## src/rtl/rv_trace_pkg.sv

```systemverilog
// rtl/rv_trace_pkg.sv - shared types for the retire-trace sink
package rv_trace_pkg;

  localparam int XLEN = 32;

  typedef struct packed {
    logic [XLEN-1:0] pc;
    logic [XLEN-1:0] instr;
    logic [4:0]      rd;
    logic [XLEN-1:0] rd_data;
    logic            mem_wrt;
    logic [XLEN-1:0] mem_addr;
    logic [XLEN-1:0] mem_data;
  } trace_rec_t;

  localparam int TRACE_REC_W = $bits(trace_rec_t);

endpackage

```

## src/rtl/rv_retire_trace_sink_if.sv

```systemverilog
// rtl/rv_retire_trace_sink_if.sv - retire, store and trace-stream signals
interface rv_retire_trace_sink_if #(
  parameter int XLEN = 32
);

  logic            update_i;
  logic [XLEN-1:0] pc_i;
  logic [XLEN-1:0] instr_i;
  logic [4:0]      reg_addr_i;
  logic [XLEN-1:0] reg_data_i;
  logic            mem_wrt_i;
  logic [XLEN-1:0] mem_addr_i;
  logic [XLEN-1:0] mem_data_i;

  logic            trace_valid_o;
  logic            trace_ready_i;
  logic [XLEN-1:0] trace_pc_o;
  logic [XLEN-1:0] trace_instr_o;
  logic [4:0]      trace_rd_o;
  logic [XLEN-1:0] trace_rd_data_o;
  logic            trace_mem_wrt_o;
  logic [XLEN-1:0] trace_mem_addr_o;
  logic [XLEN-1:0] trace_mem_data_o;

  modport master (
    output update_i, pc_i, instr_i, reg_addr_i, reg_data_i,
    output mem_wrt_i, mem_addr_i, mem_data_i, trace_ready_i,
    input  trace_valid_o, trace_pc_o, trace_instr_o, trace_rd_o, trace_rd_data_o,
    input  trace_mem_wrt_o, trace_mem_addr_o, trace_mem_data_o
  );

  modport slave (
    input  update_i, pc_i, instr_i, reg_addr_i, reg_data_i,
    input  mem_wrt_i, mem_addr_i, mem_data_i, trace_ready_i,
    output trace_valid_o, trace_pc_o, trace_instr_o, trace_rd_o, trace_rd_data_o,
    output trace_mem_wrt_o, trace_mem_addr_o, trace_mem_data_o
  );

endinterface

```

## src/rtl/rv_trace_fifo.sv

```systemverilog
// rtl/rv_trace_fifo.sv - synchronous FIFO of trace records with flush
module rv_trace_fifo
  import rv_trace_pkg::*;
#(
  parameter int DEPTH = 8
) (
  input  logic       clk,
  input  logic       rst_n,
  input  logic       flush,
  input  logic       push,
  input  trace_rec_t push_rec,
  input  logic       pop,
  output trace_rec_t head,
  output logic       full,
  output logic       empty
);

  localparam int AW = $clog2(DEPTH);
  localparam int PW = AW + 1;

  logic [PW-1:0] wr_ptr;
  logic [PW-1:0] rd_ptr;
  trace_rec_t    mem [DEPTH];

  // Extra wrap bit distinguishes full from empty when the indices match.
  assign empty = (wr_ptr == rd_ptr);
  assign full  = (wr_ptr[AW-1:0] == rd_ptr[AW-1:0]) && (wr_ptr[AW] != rd_ptr[AW]);
  assign head  = empty ? '0 : mem[rd_ptr[AW-1:0]];

  always_ff @(posedge clk or negedge rst_n) begin
    if (!rst_n) begin
      wr_ptr <= '0;
      rd_ptr <= '0;
    end else if (flush) begin
      wr_ptr <= '0;
      rd_ptr <= '0;
    end else begin
      if (push) wr_ptr <= wr_ptr + PW'(1);
      if (pop)  rd_ptr <= rd_ptr + PW'(1);
    end
  end

  // A push into a full FIFO with a pop overwrites the slot being read out this cycle.
  always_ff @(posedge clk) begin
    if (push && !flush) mem[wr_ptr[AW-1:0]] <= push_rec;
  end

endmodule

```

## src/rtl/rv_retire_trace_sink.sv

```systemverilog
// rtl/rv_retire_trace_sink.sv - captures retire records with attached stores, drains on a stream
module rv_retire_trace_sink #(
  parameter int XLEN  = 32,
  parameter int DEPTH = 8,
  parameter int CNT_W = 32
) (
  input  logic                  clk_i,
  input  logic                  rstn_i,
  input  logic                  clear_i,
  rv_retire_trace_sink_if.slave bus,
  output logic [CNT_W-1:0]      retire_count_o,
  output logic [CNT_W-1:0]      drop_count_o,
  output logic                  overflow_o
);

  import rv_trace_pkg::*;

  localparam logic [CNT_W-1:0] CNT_ONE = 1;

  logic            pend;
  logic [XLEN-1:0] pend_addr;
  logic [XLEN-1:0] pend_data;
  trace_rec_t      new_rec;
  trace_rec_t      head;
  logic            full;
  logic            empty;
  logic            pop;
  logic            push;
  logic            drop;

  assign pop  = !empty && bus.trace_ready_i;
  assign push = !clear_i && bus.update_i && (!full || pop);
  assign drop = !clear_i && bus.update_i && full && !pop;

  always_comb begin
    new_rec         = '0;
    new_rec.pc      = bus.pc_i;
    new_rec.instr   = bus.instr_i;
    new_rec.rd      = bus.reg_addr_i;
    new_rec.rd_data = (bus.reg_addr_i == 5'd0) ? '0 : bus.reg_data_i;
    // A store retiring alongside the instruction beats any older latched store.
    if (bus.mem_wrt_i) begin
      new_rec.mem_wrt  = 1'b1;
      new_rec.mem_addr = bus.mem_addr_i;
      new_rec.mem_data = bus.mem_data_i;
    end else if (pend) begin
      new_rec.mem_wrt  = 1'b1;
      new_rec.mem_addr = pend_addr;
      new_rec.mem_data = pend_data;
    end
  end

  rv_trace_fifo #(
    .DEPTH (DEPTH)
  ) u_fifo (
    .clk      (clk_i),
    .rst_n    (rstn_i),
    .flush    (clear_i),
    .push     (push),
    .push_rec (new_rec),
    .pop      (pop),
    .head     (head),
    .full     (full),
    .empty    (empty)
  );

  always_ff @(posedge clk_i or negedge rstn_i) begin
    if (!rstn_i) begin
      pend           <= 1'b0;
      pend_addr      <= '0;
      pend_data      <= '0;
      retire_count_o <= '0;
      drop_count_o   <= '0;
      overflow_o     <= 1'b0;
    end else if (clear_i) begin
      pend           <= 1'b0;
      pend_addr      <= '0;
      pend_data      <= '0;
      retire_count_o <= '0;
      drop_count_o   <= '0;
      overflow_o     <= 1'b0;
    end else if (bus.update_i) begin
      // The latched store is consumed even when the record itself is dropped.
      pend           <= 1'b0;
      pend_addr      <= '0;
      pend_data      <= '0;
      retire_count_o <= retire_count_o + CNT_ONE;
      if (drop) begin
        drop_count_o <= drop_count_o + CNT_ONE;
        overflow_o   <= 1'b1;
      end
    end else if (bus.mem_wrt_i) begin
      pend      <= 1'b1;
      pend_addr <= bus.mem_addr_i;
      pend_data <= bus.mem_data_i;
    end
  end

  assign bus.trace_valid_o    = !empty;
  assign bus.trace_pc_o       = head.pc;
  assign bus.trace_instr_o    = head.instr;
  assign bus.trace_rd_o       = head.rd;
  assign bus.trace_rd_data_o  = head.rd_data;
  assign bus.trace_mem_wrt_o  = head.mem_wrt;
  assign bus.trace_mem_addr_o = head.mem_addr;
  assign bus.trace_mem_data_o = head.mem_data;

endmodule

```

## src/flat_wrapper.sv

```systemverilog
// flat-port wrapper written by rule: the top's interface ports become plain ports
module rv_retire_trace_sink_flat import rv_trace_pkg::*;
#(
  parameter int XLEN  = 32,
  parameter int DEPTH = 8,
  parameter int CNT_W = 32
)
  (clk_i, rstn_i, clear_i, retire_count_o, drop_count_o, overflow_o, bus_update_i, bus_pc_i, bus_instr_i, bus_reg_addr_i, bus_reg_data_i, bus_mem_wrt_i, bus_mem_addr_i, bus_mem_data_i, bus_trace_ready_i, bus_trace_valid_o, bus_trace_pc_o, bus_trace_instr_o, bus_trace_rd_o, bus_trace_rd_data_o, bus_trace_mem_wrt_o, bus_trace_mem_addr_o, bus_trace_mem_data_o);
  rv_retire_trace_sink_if #(.XLEN(XLEN)) bus_i ();
  input  logic clk_i;
  input  logic rstn_i;
  input  logic clear_i;
  output logic [CNT_W-1:0] retire_count_o;
  output logic [CNT_W-1:0] drop_count_o;
  output logic overflow_o;
  input wire logic [$bits(bus_i.update_i)-1:0] bus_update_i;
  input wire logic [$bits(bus_i.pc_i)-1:0] bus_pc_i;
  input wire logic [$bits(bus_i.instr_i)-1:0] bus_instr_i;
  input wire logic [$bits(bus_i.reg_addr_i)-1:0] bus_reg_addr_i;
  input wire logic [$bits(bus_i.reg_data_i)-1:0] bus_reg_data_i;
  input wire logic [$bits(bus_i.mem_wrt_i)-1:0] bus_mem_wrt_i;
  input wire logic [$bits(bus_i.mem_addr_i)-1:0] bus_mem_addr_i;
  input wire logic [$bits(bus_i.mem_data_i)-1:0] bus_mem_data_i;
  input wire logic [$bits(bus_i.trace_ready_i)-1:0] bus_trace_ready_i;
  output wire logic [$bits(bus_i.trace_valid_o)-1:0] bus_trace_valid_o;
  output wire logic [$bits(bus_i.trace_pc_o)-1:0] bus_trace_pc_o;
  output wire logic [$bits(bus_i.trace_instr_o)-1:0] bus_trace_instr_o;
  output wire logic [$bits(bus_i.trace_rd_o)-1:0] bus_trace_rd_o;
  output wire logic [$bits(bus_i.trace_rd_data_o)-1:0] bus_trace_rd_data_o;
  output wire logic [$bits(bus_i.trace_mem_wrt_o)-1:0] bus_trace_mem_wrt_o;
  output wire logic [$bits(bus_i.trace_mem_addr_o)-1:0] bus_trace_mem_addr_o;
  output wire logic [$bits(bus_i.trace_mem_data_o)-1:0] bus_trace_mem_data_o;
  assign bus_i.update_i = bus_update_i;
  assign bus_i.pc_i = bus_pc_i;
  assign bus_i.instr_i = bus_instr_i;
  assign bus_i.reg_addr_i = bus_reg_addr_i;
  assign bus_i.reg_data_i = bus_reg_data_i;
  assign bus_i.mem_wrt_i = bus_mem_wrt_i;
  assign bus_i.mem_addr_i = bus_mem_addr_i;
  assign bus_i.mem_data_i = bus_mem_data_i;
  assign bus_i.trace_ready_i = bus_trace_ready_i;
  assign bus_trace_valid_o = bus_i.trace_valid_o;
  assign bus_trace_pc_o = bus_i.trace_pc_o;
  assign bus_trace_instr_o = bus_i.trace_instr_o;
  assign bus_trace_rd_o = bus_i.trace_rd_o;
  assign bus_trace_rd_data_o = bus_i.trace_rd_data_o;
  assign bus_trace_mem_wrt_o = bus_i.trace_mem_wrt_o;
  assign bus_trace_mem_addr_o = bus_i.trace_mem_addr_o;
  assign bus_trace_mem_data_o = bus_i.trace_mem_data_o;
  rv_retire_trace_sink #(.XLEN(XLEN), .DEPTH(DEPTH), .CNT_W(CNT_W)) u_core (.clk_i(clk_i), .rstn_i(rstn_i), .clear_i(clear_i), .bus(bus_i), .retire_count_o(retire_count_o), .drop_count_o(drop_count_o), .overflow_o(overflow_o));
endmodule
```

## config.mk

```make
export PLATFORM = asap7
export DESIGN_NAME = rv_retire_trace_sink_flat
export DESIGN_NICKNAME = d
export VERILOG_FILES = /design/src/rtl/rv_trace_pkg.sv /design/src/rtl/rv_retire_trace_sink_if.sv /design/src/rtl/rv_trace_fifo.sv /design/src/rtl/rv_retire_trace_sink.sv /design/src/flat_wrapper.sv
export SDC_FILE = /design/constraint.sdc
export NUM_CORES = 1
export LEC_CHECK = 0
export BUFFER_PORTS_ARGS = -buffer_cell BUFx2_ASAP7_75t_R
export CAP_MARGIN = 0
export CORE_MARGIN = 0.75
export CORE_UTILIZATION = 50
export CORNER = TC
export CTS_CLUSTER_SIZE = 14
export DETAILED_ROUTE_END_ITERATION = 10
export GPL_ROUTABILITY_DRIVEN = 0
export PLACE_DENSITY = 0.72
export SLEW_MARGIN = 30
export SYNTH_ARGS = -nofsm -noshare
export SYNTH_HDL_FRONTEND = slang
export SYNTH_HIERARCHICAL = 1
export SYNTH_MINIMUM_KEEP_SIZE = 0
export SYNTH_SLANG_ARGS = --single-unit
```

## constraint.sdc

```tcl
# times in ps, capacitances in fF
create_clock -name clk_i -period 491 [get_ports clk_i]
set_clock_uncertainty 20 [all_clocks]
set_input_delay 24.55 -clock clk_i [delete_from_list [all_inputs] [get_ports clk_i]]
set_output_delay 24.55 -clock clk_i [all_outputs]
set_load 2 [all_outputs]
```

==> results.sh, run 1 <==
export IMPL_synth_most_common_cell="AO21x1"
export IMPL_cp_slowest_stage_delay_ps=61
export IMPL_routed_via_count=68834
export IMPL_ys_warnings_count=34
export IMPL_cp_start_kind="flop"
export IMPL_synthTopCellsByCount="1360 x AO21x1, 1339 x NOR2x1, 1335 x NAND2x1"
export IMPL_first_pass_iters=7
export IMPL_initial_core_util_pct=50.4
export IMPL_root_buffer="BUFx16f"
export IMPL_synthFlopType="DFFHQNx1"
export IMPL_synth_distinct_cells=37
export IMPL_p_leak_nw=1070
export IMPL_cts_path_max_buffers=3
export IMPL_fin_crit_sh_pct=107
export IMPL_cp_required_ps=446
export IMPL_synth_top_cell_by_area="DFFHQNx1"
export IMPL_status="complete, but fails checks"
export IMPL_drv_slew=0
export IMPL_ys_seq_area_share_pct=44.8
export IMPL_grt_pass1_vias=62936
export IMPL_wirelength_um=22700
export IMPL_worstPathMaxFanout=108
export IMPL_hold_path_class="primary input to async pin"
export IMPL_dieArea_mm2=0.00210
export IMPL_antenna_cells=0
export IMPL_cp_arrival_ps=481
export IMPL_final_util_pct=58.1
export IMPL_syn_area_per_cell_um2=0.135
export IMPL_ant_nets=0
export IMPL_fin_crit_ps=525
export IMPL_rows=163
export IMPL_cpMaxStageDelayCell="DFFASRHQNx1"
export IMPL_cap_viol_max_count=0
export IMPL_tritoncts="built"
export IMPL_worstPathCellList="BUFx3 -> BUFx16f -> BUFx10 -> NAND2x1 -> AO33x2 -> OA21x2 -> BUFx2"
export IMPL_yosys_top_cells_area="DFFHQNx1 40%, AO21x1 12%, NOR2x1 12%, NAND2x1 12%, DFFASRHQNx1 5.3%"
export IMPL_finalInstanceArea_mm2=0.00113
export IMPL_worst_slew_pin_slew_ps=313
export IMPL_vdd_drop_max_v=0.00557
export IMPL_ys_ff_latch=1466
export IMPL_setup_violations=40
export IMPL_crit_buf_inv=4
export IMPL_worst_slack_ps=-34.2
export IMPL_layout_drive_gt1_share_pct=31.4
export IMPL_coreArea_mm2=0.00195
export IMPL_finalHoldViolCount=0
export IMPL_grt_max_degree=167
export IMPL_clk_pin_slew_ps=13
export IMPL_insertion_delay_ps=109
export IMPL_p_per_area_mw_per_mm2=9540
export IMPL_grt_overflow_total=0
export IMPL_instances_no_fill=8888
export IMPL_rsz0062_at_grt="yes"
export IMPL_crit_type="flop to output pin"
export IMPL_timing_fmax_mhz=1900
export IMPL_post_dp_hpwl_um=13100
export IMPL_wl_m2_um=9120
export IMPL_rrSetupSlack_ps=6
export IMPL_die_height_um=45.8
export IMPL_drc=0
export IMPL_end_kind="output pin"
export IMPL_setup_tns_final_ps=-538
export IMPL_grt_total_usage_pct=12.3
export IMPL_drt_iter0_drc=1780
export IMPL_grt_pass1_wl_um=33700
export IMPL_h_tree_depth=3
export IMPL_post_dp_cell_area_um2=991
export IMPL_syn2layout_area_growth_pct=15.4
export IMPL_synth_top_area_share_pct=39.5
export IMPL_netlist_area_um2=980
export IMPL_fin_nets=8616
export IMPL_dr_wl_m3_um=11000
export IMPL_postSynthCellCount=7253
export IMPL_dp_cells=7803
export IMPL_die_w_um=45.8
export IMPL_wl_m4_um=2240
export IMPL_routedWlPerCell_um=2.55
export IMPL_maxSlewHeadroom_pct=2.12
export IMPL_violations="setup timing"
export IMPL_crit_family="buffers and inverters"
export IMPL_viasPerCell=7.74
export IMPL_io_buffer_count=402
export IMPL_ys_async_sr_fraction_pct=9.41
export IMPL_cts_buffers=114
export IMPL_cts_sinks=1466
export IMPL_num_io_pins=403
==> where the power goes <==
part / total [W] / switching [W] / internal, W
Clock: 0.00370 / 0.00132 / 0.00239
Sequential: 0.00451 / 0.000372 / 0.00413
Combinational: 0.00259 / 0.00125 / 0.00133
Total: 0.0108 / 0.00294 / 0.00786
==> per-layer routing <==
| metal | GRT usage [%] | vias up | part of all wire (%) |
|---|---|---|---|
| M1 | - | 26502 | - |
| M2 | 30.4 | 37773 | 40 |
| M3 | 25.0 | 4156 | 48 |
| M4 | 2.64 | 401 | 9.9 |
| M5 | 1.59 | 2 | 1.6 |
| M6 | 0 | 0 | 0.0088 |
| M7 | 0 | - | 0 |
==> worst reg2reg max path, stage delays in order (launching register included) <==
cell         delay [ps]
DFFASRHQNx1          61
BUFx3                24
XNOR2x2              29
AND3x2               33
NAND2x2              15
INVx2                11
INVx2                 9
AND2x4               22
OA211x2              41
BUFx3                26
AND5x2               32
BUFx10               26
BUFx3                22
BUFx6f               19
BUFx12f              19
NOR2x1               25
AO21x1               18
BUFx2                18
==> path summary, 6_finish.rpt <==
check / start / endpoint / cells after the start
min in group clk_i: bus_mem_addr_i[14] / u_core/u_fifo/mem[3][46] / 6
max in group asynchronous: rstn_i / u_core/drop_count_o[7] / 9
setup / recovery: u_core/u_fifo/rd_ptr[0] / bus_trace_mem_data_o[27] / 7
setup reg to reg: u_core/u_fifo/rd_ptr[0] / u_core/u_fifo/mem[2][72] / 17
hold / removal: rstn_i / u_core/pend_addr[17] / 7
hold reg to reg: u_core/u_fifo/mem[4][88] / u_core/u_fifo/mem[4][88] / 2
==> cells in the final DEF (no fill, tap or decap), types with 48 or more instances in the layout <==
master	Yosys	layout
AO21x1	1360	1360
NOR2x1	1339	1337
DFFHQNx1	1328	1328
BUFx2	333	1269
NAND2x1	1335	1239
AO33x2	332	332
AND2x2	205	202
OA21x2	166	166
DFFASRHQNx1	138	138
TIEHIx1	2	138
INVx1	139	135
BUFx24	0	118
BUFx3	124	104
AO21x2	100	100
NAND2x2	1	97
BUFx6f	41	84
XNOR2x2	48	48
==> what timing repair did <==
action / CTS / global route
gates cloned: 5 / 26
resized for setup: 60 / 193
endpoints found under the setup margin: 165 / 411
pin swaps: 13 / 65
setup buffers: 3 / 41
hold endpoints to repair: 1563 / 4
hold buffers: 853 / 1
==> cell families after synthesis <==
logic type             share of synthesized area [%]
XOR/XNOR                                       0.855
AO/OA/AOI/OAI                                   20.1
buffers and inverters                           6.98
flip-flops                                      44.8
AND/OR/NAND/NOR                                 27.2
other                                        0.00892
==> flip-flops by register name, indices dropped and copies added, names as in the netlist <==
signal	count
u_core/u_fifo/mem	1328
u_core/drop_count_o	32
u_core/retire_count_o	32
u_core/pend_data	32
u_core/pend	1
u_core/u_fifo/rd_ptr	4
u_core/pend_addr	32
u_core/overflow_o	1
u_core/u_fifo/wr_ptr	4
==> through the flow <==
stage | setup slack, ps | hold WS (ps) | total power [W]
detailed placement | 27.4 | 29.1 | 0.00682
floorplan | 2.00 | -16.6 | 0.00640
global route | -40.0 | -0.0767 | 0.0111
global placement | 30.5 | 28.8 | 0.00680
finish | -34.2 | 5.92 | 0.0108
CTS | -1.40 | 0.00720 | 0.0106
==> final cells by class <==
class / instances / area (µm²)
clock buffer: 147 / 52.4
tap: 408 / 11.9
timing repair buffer: 1518 / 135
inverter: 143 / 6.88
sequential: 1466 / 440
clock inverter: 4 / 1.34
timing repair inverter: 2 / 0.306
fill: 9075 / 815
multi-input combinational: 5062 / 479
tie: 138 / 6.04
Note: power is estimated with default switching activity, not from simulation.
==> inputs of run 2 (changes only) <==
--- a/config.mk
+++ b/config.mk
@@ -13,8 +13,8 @@
 export CTS_CLUSTER_SIZE = 14
 export DETAILED_ROUTE_END_ITERATION = 10
 export GPL_ROUTABILITY_DRIVEN = 0
-export PLACE_DENSITY = 0.72
-export SLEW_MARGIN = 30
+export PLACE_DENSITY = 0.69
+export SLEW_MARGIN = 20
 export SYNTH_ARGS = -nofsm -noshare
 export SYNTH_HDL_FRONTEND = slang
 export SYNTH_HIERARCHICAL = 1
==> constraint.sdc (replaced) <==
# times in ps, capacitances in fF
create_clock -name clk_i -period 680 [get_ports clk_i]
set_clock_uncertainty 20 [all_clocks]
set_input_delay 34 -clock clk_i [delete_from_list [all_inputs] [get_ports clk_i]]
set_output_delay 34 -clock clk_i [all_outputs]
set_load 2 [all_outputs]
==> run 2 against run 1 <==
  * The flow now finishes without violations
  * Largest cell class unchanged
  * Wire length fell by 2.5%
  * Global-route usage rose by 0.054 points
  * Hold slack improved by 12 ps
  * Sequential share of layout area rose by 1.2 points
  * Setup slack improved by 61 ps
  * Design area fell by 2.9%
  * Clock power fell by 28%
==> results.sh, run 2 (same netlist as run 1, synthesis figures left out) <==
export IMPL_grt_total_usage_pct=12.3
export IMPL_tritoncts="built"
export IMPL_drc=0
export IMPL_h_tree_depth=3
export IMPL_num_fill_cells=9481
export IMPL_antenna_cells=0
export IMPL_root_buffer="BUFx16f"
export IMPL_final_common_cell="AO21x1"
export IMPL_drt_iter0_drc=1882
export IMPL_status="finished, final reports clean"
export IMPL_timing_fmax_mhz=1530
export IMPL_grt_pass1_wl_um=33700
export IMPL_cp_start_kind="flop"
export IMPL_post_cts_setup_buffers=0
export IMPL_first_pass_iters=5
export IMPL_setup_tns_final_ps=0
export IMPL_dieArea_mm2=0.00210
export IMPL_coreArea_mm2=0.00195
export IMPL_cp_arrival_ps=600
export IMPL_vdd_drop_max_v=0.00347
export IMPL_post_dp_hpwl_um=12700
export IMPL_insertion_delay_ps=107
export IMPL_p_leak_nw=1010
export IMPL_ant_nets=0
export IMPL_cp_required_ps=626
export IMPL_fin_nets=8453
export IMPL_regArea_um2=440
export IMPL_rsz0062_at_grt="no"
export IMPL_routed_via_count=67780
export IMPL_die_w_um=45.8
export IMPL_cts_sinks=1466
export IMPL_wirelength_um=22100
export IMPL_die_height_um=45.8
export IMPL_maxSlewHeadroom_pct=17.5
export IMPL_num_io_pins=403
export IMPL_cts_path_max_buffers=3
export IMPL_crit_type="flop to output pin"
export IMPL_worst_slew_pin_slew_ps=264
export IMPL_worstPathMaxFanout=59
export IMPL_hold_path_class="primary input to flop"
export IMPL_final_cell_mix="1360 x AO21x1, 1339 x NOR2x1, 1335 x NAND2x1"
export IMPL_finalPower_w=0.00762
export IMPL_finalHoldViolCount=0
export IMPL_clk_pin_slew_ps=13
export IMPL_rows=163
export IMPL_routedWlPerCell_um=2.53
export IMPL_setup_violations=0
export IMPL_fin_crit_sh_pct=96.1
export IMPL_drv_slew=0
export IMPL_end_kind="output pin"
export IMPL_viasPerCell=7.76
export IMPL_grt_pass1_vias=62363
export IMPL_multi_input_area_um2=472
export IMPL_layout_drive_gt1_share_pct=28.8
export IMPL_p_per_area_mw_per_mm2=6940
export IMPL_cts_buffers=114
export IMPL_io_buffer_count=402
export IMPL_grt_overflow_total=0
export IMPL_fin_crit_ps=654
export IMPL_grt_max_degree=140
export IMPL_cap_viol_max_count=0
export IMPL_largest_reg_flops=1328
export IMPL_syn2layout_area_growth_pct=12.0
export IMPL_initial_core_util_pct=50.4
-- run 2: cell types whose count changed in the layout (fill, tap and decap cells not counted), sizes merged --
cell   before   now
BUF      1665  1507
OA211       2     1
-- run 2: stage by stage --
step / area [µm²] / hold WS [ps] / worst slack (ps) / utilization [%] / std cells
after floorplan: 986 / -7.16 / 174 / - / 7389
after global placement: 983 / 39.3 / 102 / 50.5 / 7754
after detailed placement: 983 / 39.2 / 95.1 / 50.5 / 7754
after CTS: 1100 / 0.125 / 12.0 / 56.3 / 8724
after global routing: 1100 / 7.46 / 11.1 / 56.4 / 8729
final: 1100 / 18.4 / 26.4 / 56.4 / 8729
-- run 2: layout make-up --
| type | instances | share of cell area [%] |
|---|---|---|
| Clock buffer | 149 | 4.74 |
| Clock inverter | 6 | 0.137 |
| Inverter | 143 | 0.609 |
| Multi-Input combinational cell | 5061 | 43.0 |
| Sequential cell | 1466 | 40.0 |
| Tap cell | 408 | 1.08 |
| Tie cell | 138 | 0.550 |
| Timing Repair Buffer | 1358 | 9.87 |
-- run 2: power by group --
part	internal, W	switching, W
Combinational	0.000857	0.000853
Clock	0.00171	0.000953
Sequential	0.00299	0.000261
Total	0.00555	0.00207
-- run 2: final timing paths --
path                            depth (start not counted)                     start                       end  slack, ps
worst max-delay path                                    7   u_core/u_fifo/rd_ptr[0]    bus_trace_rd_data_o[4]         26
worst min-delay path                                    6        bus_reg_data_i[11]  u_core/u_fifo/mem[5][76]         18
worst max register to register                         13   u_core/u_fifo/wr_ptr[0]  u_core/u_fifo/mem[6][69]         57
worst min register to register                          2  u_core/u_fifo/mem[1][90]  u_core/u_fifo/mem[1][90]         53
max in group asynchronous                               6                    rstn_i   u_core/drop_count_o[18]        541
min in group asynchronous                               6                    rstn_i      u_core/pend_addr[23]         25
-- run 2: layer usage --
metal	up-vias	GRT usage (%)	wire length [µm]	part of all wire, %
M1	26177	-	-	-
M3	3728	24.8	10500	48
M6	0	0	0	0
M2	37474	30.9	9140	41
M4	401	2.55	2000	9.0
M7	-	0	0	0
M5	0	1.80	452	2.0
-- run 2: critical path, cell delays in order, from the launching register on --
cell and delay (ps):
DFFASRHQNx1 65, BUFx6f 51, BUFx6f 59, BUFx3 111, NAND2x1 18, AO33x2 49, OA21x2 29, BUFx2 25
-- run 2: timing repair --
action                      CTS  global route
hold endpoints to repair   1472             0
hold buffers                815             0
setup endpoints to repair    66             0
==> inputs of run 3 (changes only) <==
--- a/config.mk
+++ b/config.mk
@@ -10,6 +10,7 @@
 export CORE_MARGIN = 0.75
 export CORE_UTILIZATION = 50
 export CORNER = TC
+export CTS_CLUSTER_DIAMETER = 25
 export CTS_CLUSTER_SIZE = 14
 export DETAILED_ROUTE_END_ITERATION = 10
 export GPL_ROUTABILITY_DRIVEN = 0
==> constraint.sdc (replaced) <==
# times in ps, capacitances in fF
create_clock -name clk_i -period 680 [get_ports clk_i]
set_clock_uncertainty 20 [all_clocks]
set_input_delay 68 -clock clk_i [delete_from_list [all_inputs] [get_ports clk_i]]
set_output_delay 68 -clock clk_i [all_outputs]
set_load 2 [all_outputs]
==> run 3 against run 2 <==
  * The flow now finishes with violations (slew limit)
  * Wire length shrank 1.7%
  * Setup slack gained 3.0 ps
  * Clock power is essentially flat
  * Total power shrank 0.37%
  * Global-route usage shrank 0.22 points
  * Largest power group unchanged
  * Highest routed layer unchanged
==> results.sh, run 3 (same netlist as run 1, synthesis figures left out) <==
export IMPL_top_layer_used="M5"
export IMPL_layout_drive_gt1_share_pct=25.5
export IMPL_post_dp_hpwl_um=12600
export IMPL_dp_slack_ps=88.4
export IMPL_final_cell_mix="1360 x AO21x1, 1339 x NOR2x1, 1335 x NAND2x1"
export IMPL_cts_buffers=114
export IMPL_path_depth=7
export IMPL_cp_required_ps=592
export IMPL_grt_total_usage_pct=12.1
export IMPL_cp_start_kind="flop"
export IMPL_setup_tns_final_ps=0
export IMPL_r2r_cells=12
export IMPL_timing_fmax_mhz=1540
export IMPL_fin_crit_sh_pct=95.7
export IMPL_viasPerCell=7.87
export IMPL_insertion_delay_ps=111
export IMPL_rrSetupSlack_ps=35
export IMPL_drt_iter0_drc=1784
export IMPL_tritoncts="built"
export IMPL_dr_wl_m3_um=10200
export IMPL_worst_slew_pin_slew_ps=418
export IMPL_cap_viol_max_count=0
export IMPL_worstPathMaxFanout=118
export IMPL_worst_slack_ps=29.4
export IMPL_crit_family="buffers and inverters"
export IMPL_grt_overflow_total=0
export IMPL_first_pass_iters=5
export IMPL_die_w_um=45.8
export IMPL_initial_core_util_pct=50.4
export IMPL_rsz0062_at_grt="no"
export IMPL_wl_m4_um=1940
export IMPL_routedWlPerCell_um=2.60
export IMPL_ant_nets=0
export IMPL_finalHoldViolCount=0
export IMPL_setup_violations=0
export IMPL_vdd_drop_max_v=0.00338
export IMPL_antenna_cells=0
export IMPL_status="complete, but fails checks"
export IMPL_wirelength_um=21800
export IMPL_holdWs_ps=16.4
export IMPL_r2r_end="u_core/u_fifo/mem[5][121]"
export IMPL_p_per_area_mw_per_mm2=7090
export IMPL_syn2layout_area_growth_pct=9.30
export IMPL_num_io_pins=403
export IMPL_die_height_um=45.8
export IMPL_end_kind="output pin"
export IMPL_h_tree_depth=3
export IMPL_maxSlewHeadroom_pct=-30.8
export IMPL_grt_pass1_wl_um=33000
export IMPL_routed_via_count=65820
export IMPL_worstPathCellList="BUFx6f -> CKINVDCx14 -> BUFx24 -> NAND2x1 -> AO33x2 -> OA21x2 -> BUFx2"
export IMPL_p_leak_nw=975
export IMPL_cp_arrival_ps=563
export IMPL_fin_crit_ps=651
export IMPL_crit_type="flop to output pin"
export IMPL_cpMaxStageDelayCell="BUFx24"
export IMPL_rows=163
export IMPL_grt_pass1_vias=60446
export IMPL_hold_path_class="primary input to flop"
export IMPL_cts_path_max_buffers=3
export IMPL_cts_sinks=1466
export IMPL_final_common_cell="AO21x1"
export IMPL_drc=0
export IMPL_largest_reg_flops=1328
export IMPL_wl_m2_um=9170
export IMPL_crit_end="bus_trace_pc_o[19]"
export IMPL_cp_slowest_stage_delay_ps=76
export IMPL_r2r_start="u_core/u_fifo/wr_ptr[0]"
export IMPL_grt_max_degree=119
export IMPL_coreArea_mm2=0.00195
export IMPL_fin_nets=8091
export IMPL_drv_slew=81
export IMPL_startpoint="u_core/u_fifo/rd_ptr[0]"
export IMPL_dieArea_mm2=0.00210
export IMPL_crit_buf_inv=4
export IMPL_root_buffer="BUFx16f"
export IMPL_io_buffer_count=402
export IMPL_clk_pin_slew_ps=14
export IMPL_violations="slew limit"
==> run 3: worst min path at each step <==
stage / start / to / slack, ps / cells past startpoint
after floorplan: rstn_i / u_core/drop_count_o[0] / 27 / 0
after global placement: u_core/overflow_o / u_core/overflow_o / 39 / 1
after detailed placement: u_core/overflow_o / u_core/overflow_o / 40 / 1
after CTS: bus_mem_addr_i[9] / u_core/pend_addr[9] / 0.03 / 5
after global routing: bus_reg_data_i[11] / u_core/u_fifo/mem[5][76] / 7 / 4
final: bus_mem_addr_i[9] / u_core/pend_addr[9] / 16 / 5
==> run 3: metal layers <==
metal / up-vias / track usage, %
M1: 25454 / -
M2: 36284 / 30.8
M3: 3692 / 24.0
M4: 390 / 2.51
M5: 0 / 1.87
M6: 0 / 0
M7: - / 0
==> run 3: power breakdown <==
part           internal [W]  switching [W]
sequential          0.00299       0.000259
clock               0.00170       0.000969
combinational      0.000835       0.000843
==> run 3: final cells by class <==
type	count	area (µm²)
Tie cell	138	6.04
Clock inverter	7	2.46
Clock buffer	148	51.7
Multi-Input combinational cell	5061	472
Tap cell	408	11.9
Sequential cell	1466	440
Timing Repair Buffer	996	80.9
Inverter	143	6.69
Fill cell	9394	875
==> run 3: repair_timing <==
item,4_1_cts,5_1_grt
setup buffers,0,0
hold buffers,460,0
endpoints found under the setup margin,0,1
endpoints found under the hold margin,935,0
==> run 3: worst register-to-register path, delay by kind of cell, from the launching register on <==
| kind | cells | stage delay, ps |
|---|---|---|
| xor+xnor | 1 | 48 |
| simple gates | 5 | 272 |
| compound gates | 2 | 78 |
| buf+inv | 4 | 119 |
| flops | 1 | 93 |
==> run 3: per-stage QoR <==
step | cells | total power [W] | area [µm²] | util, %
2_1_floorplan | 7389 | 0.00462 | 986 | -
3_3_place_gp | 7750 | 0.00490 | 983 | 50.5
3_5_place_dp | 7750 | 0.00491 | 983 | 50.5
4_1_cts | 8365 | 0.00760 | 1070 | 55.0
5_1_grt | 8367 | 0.00778 | 1070 | 55.0
6_report | 8367 | 0.00759 | 1070 | 55.0
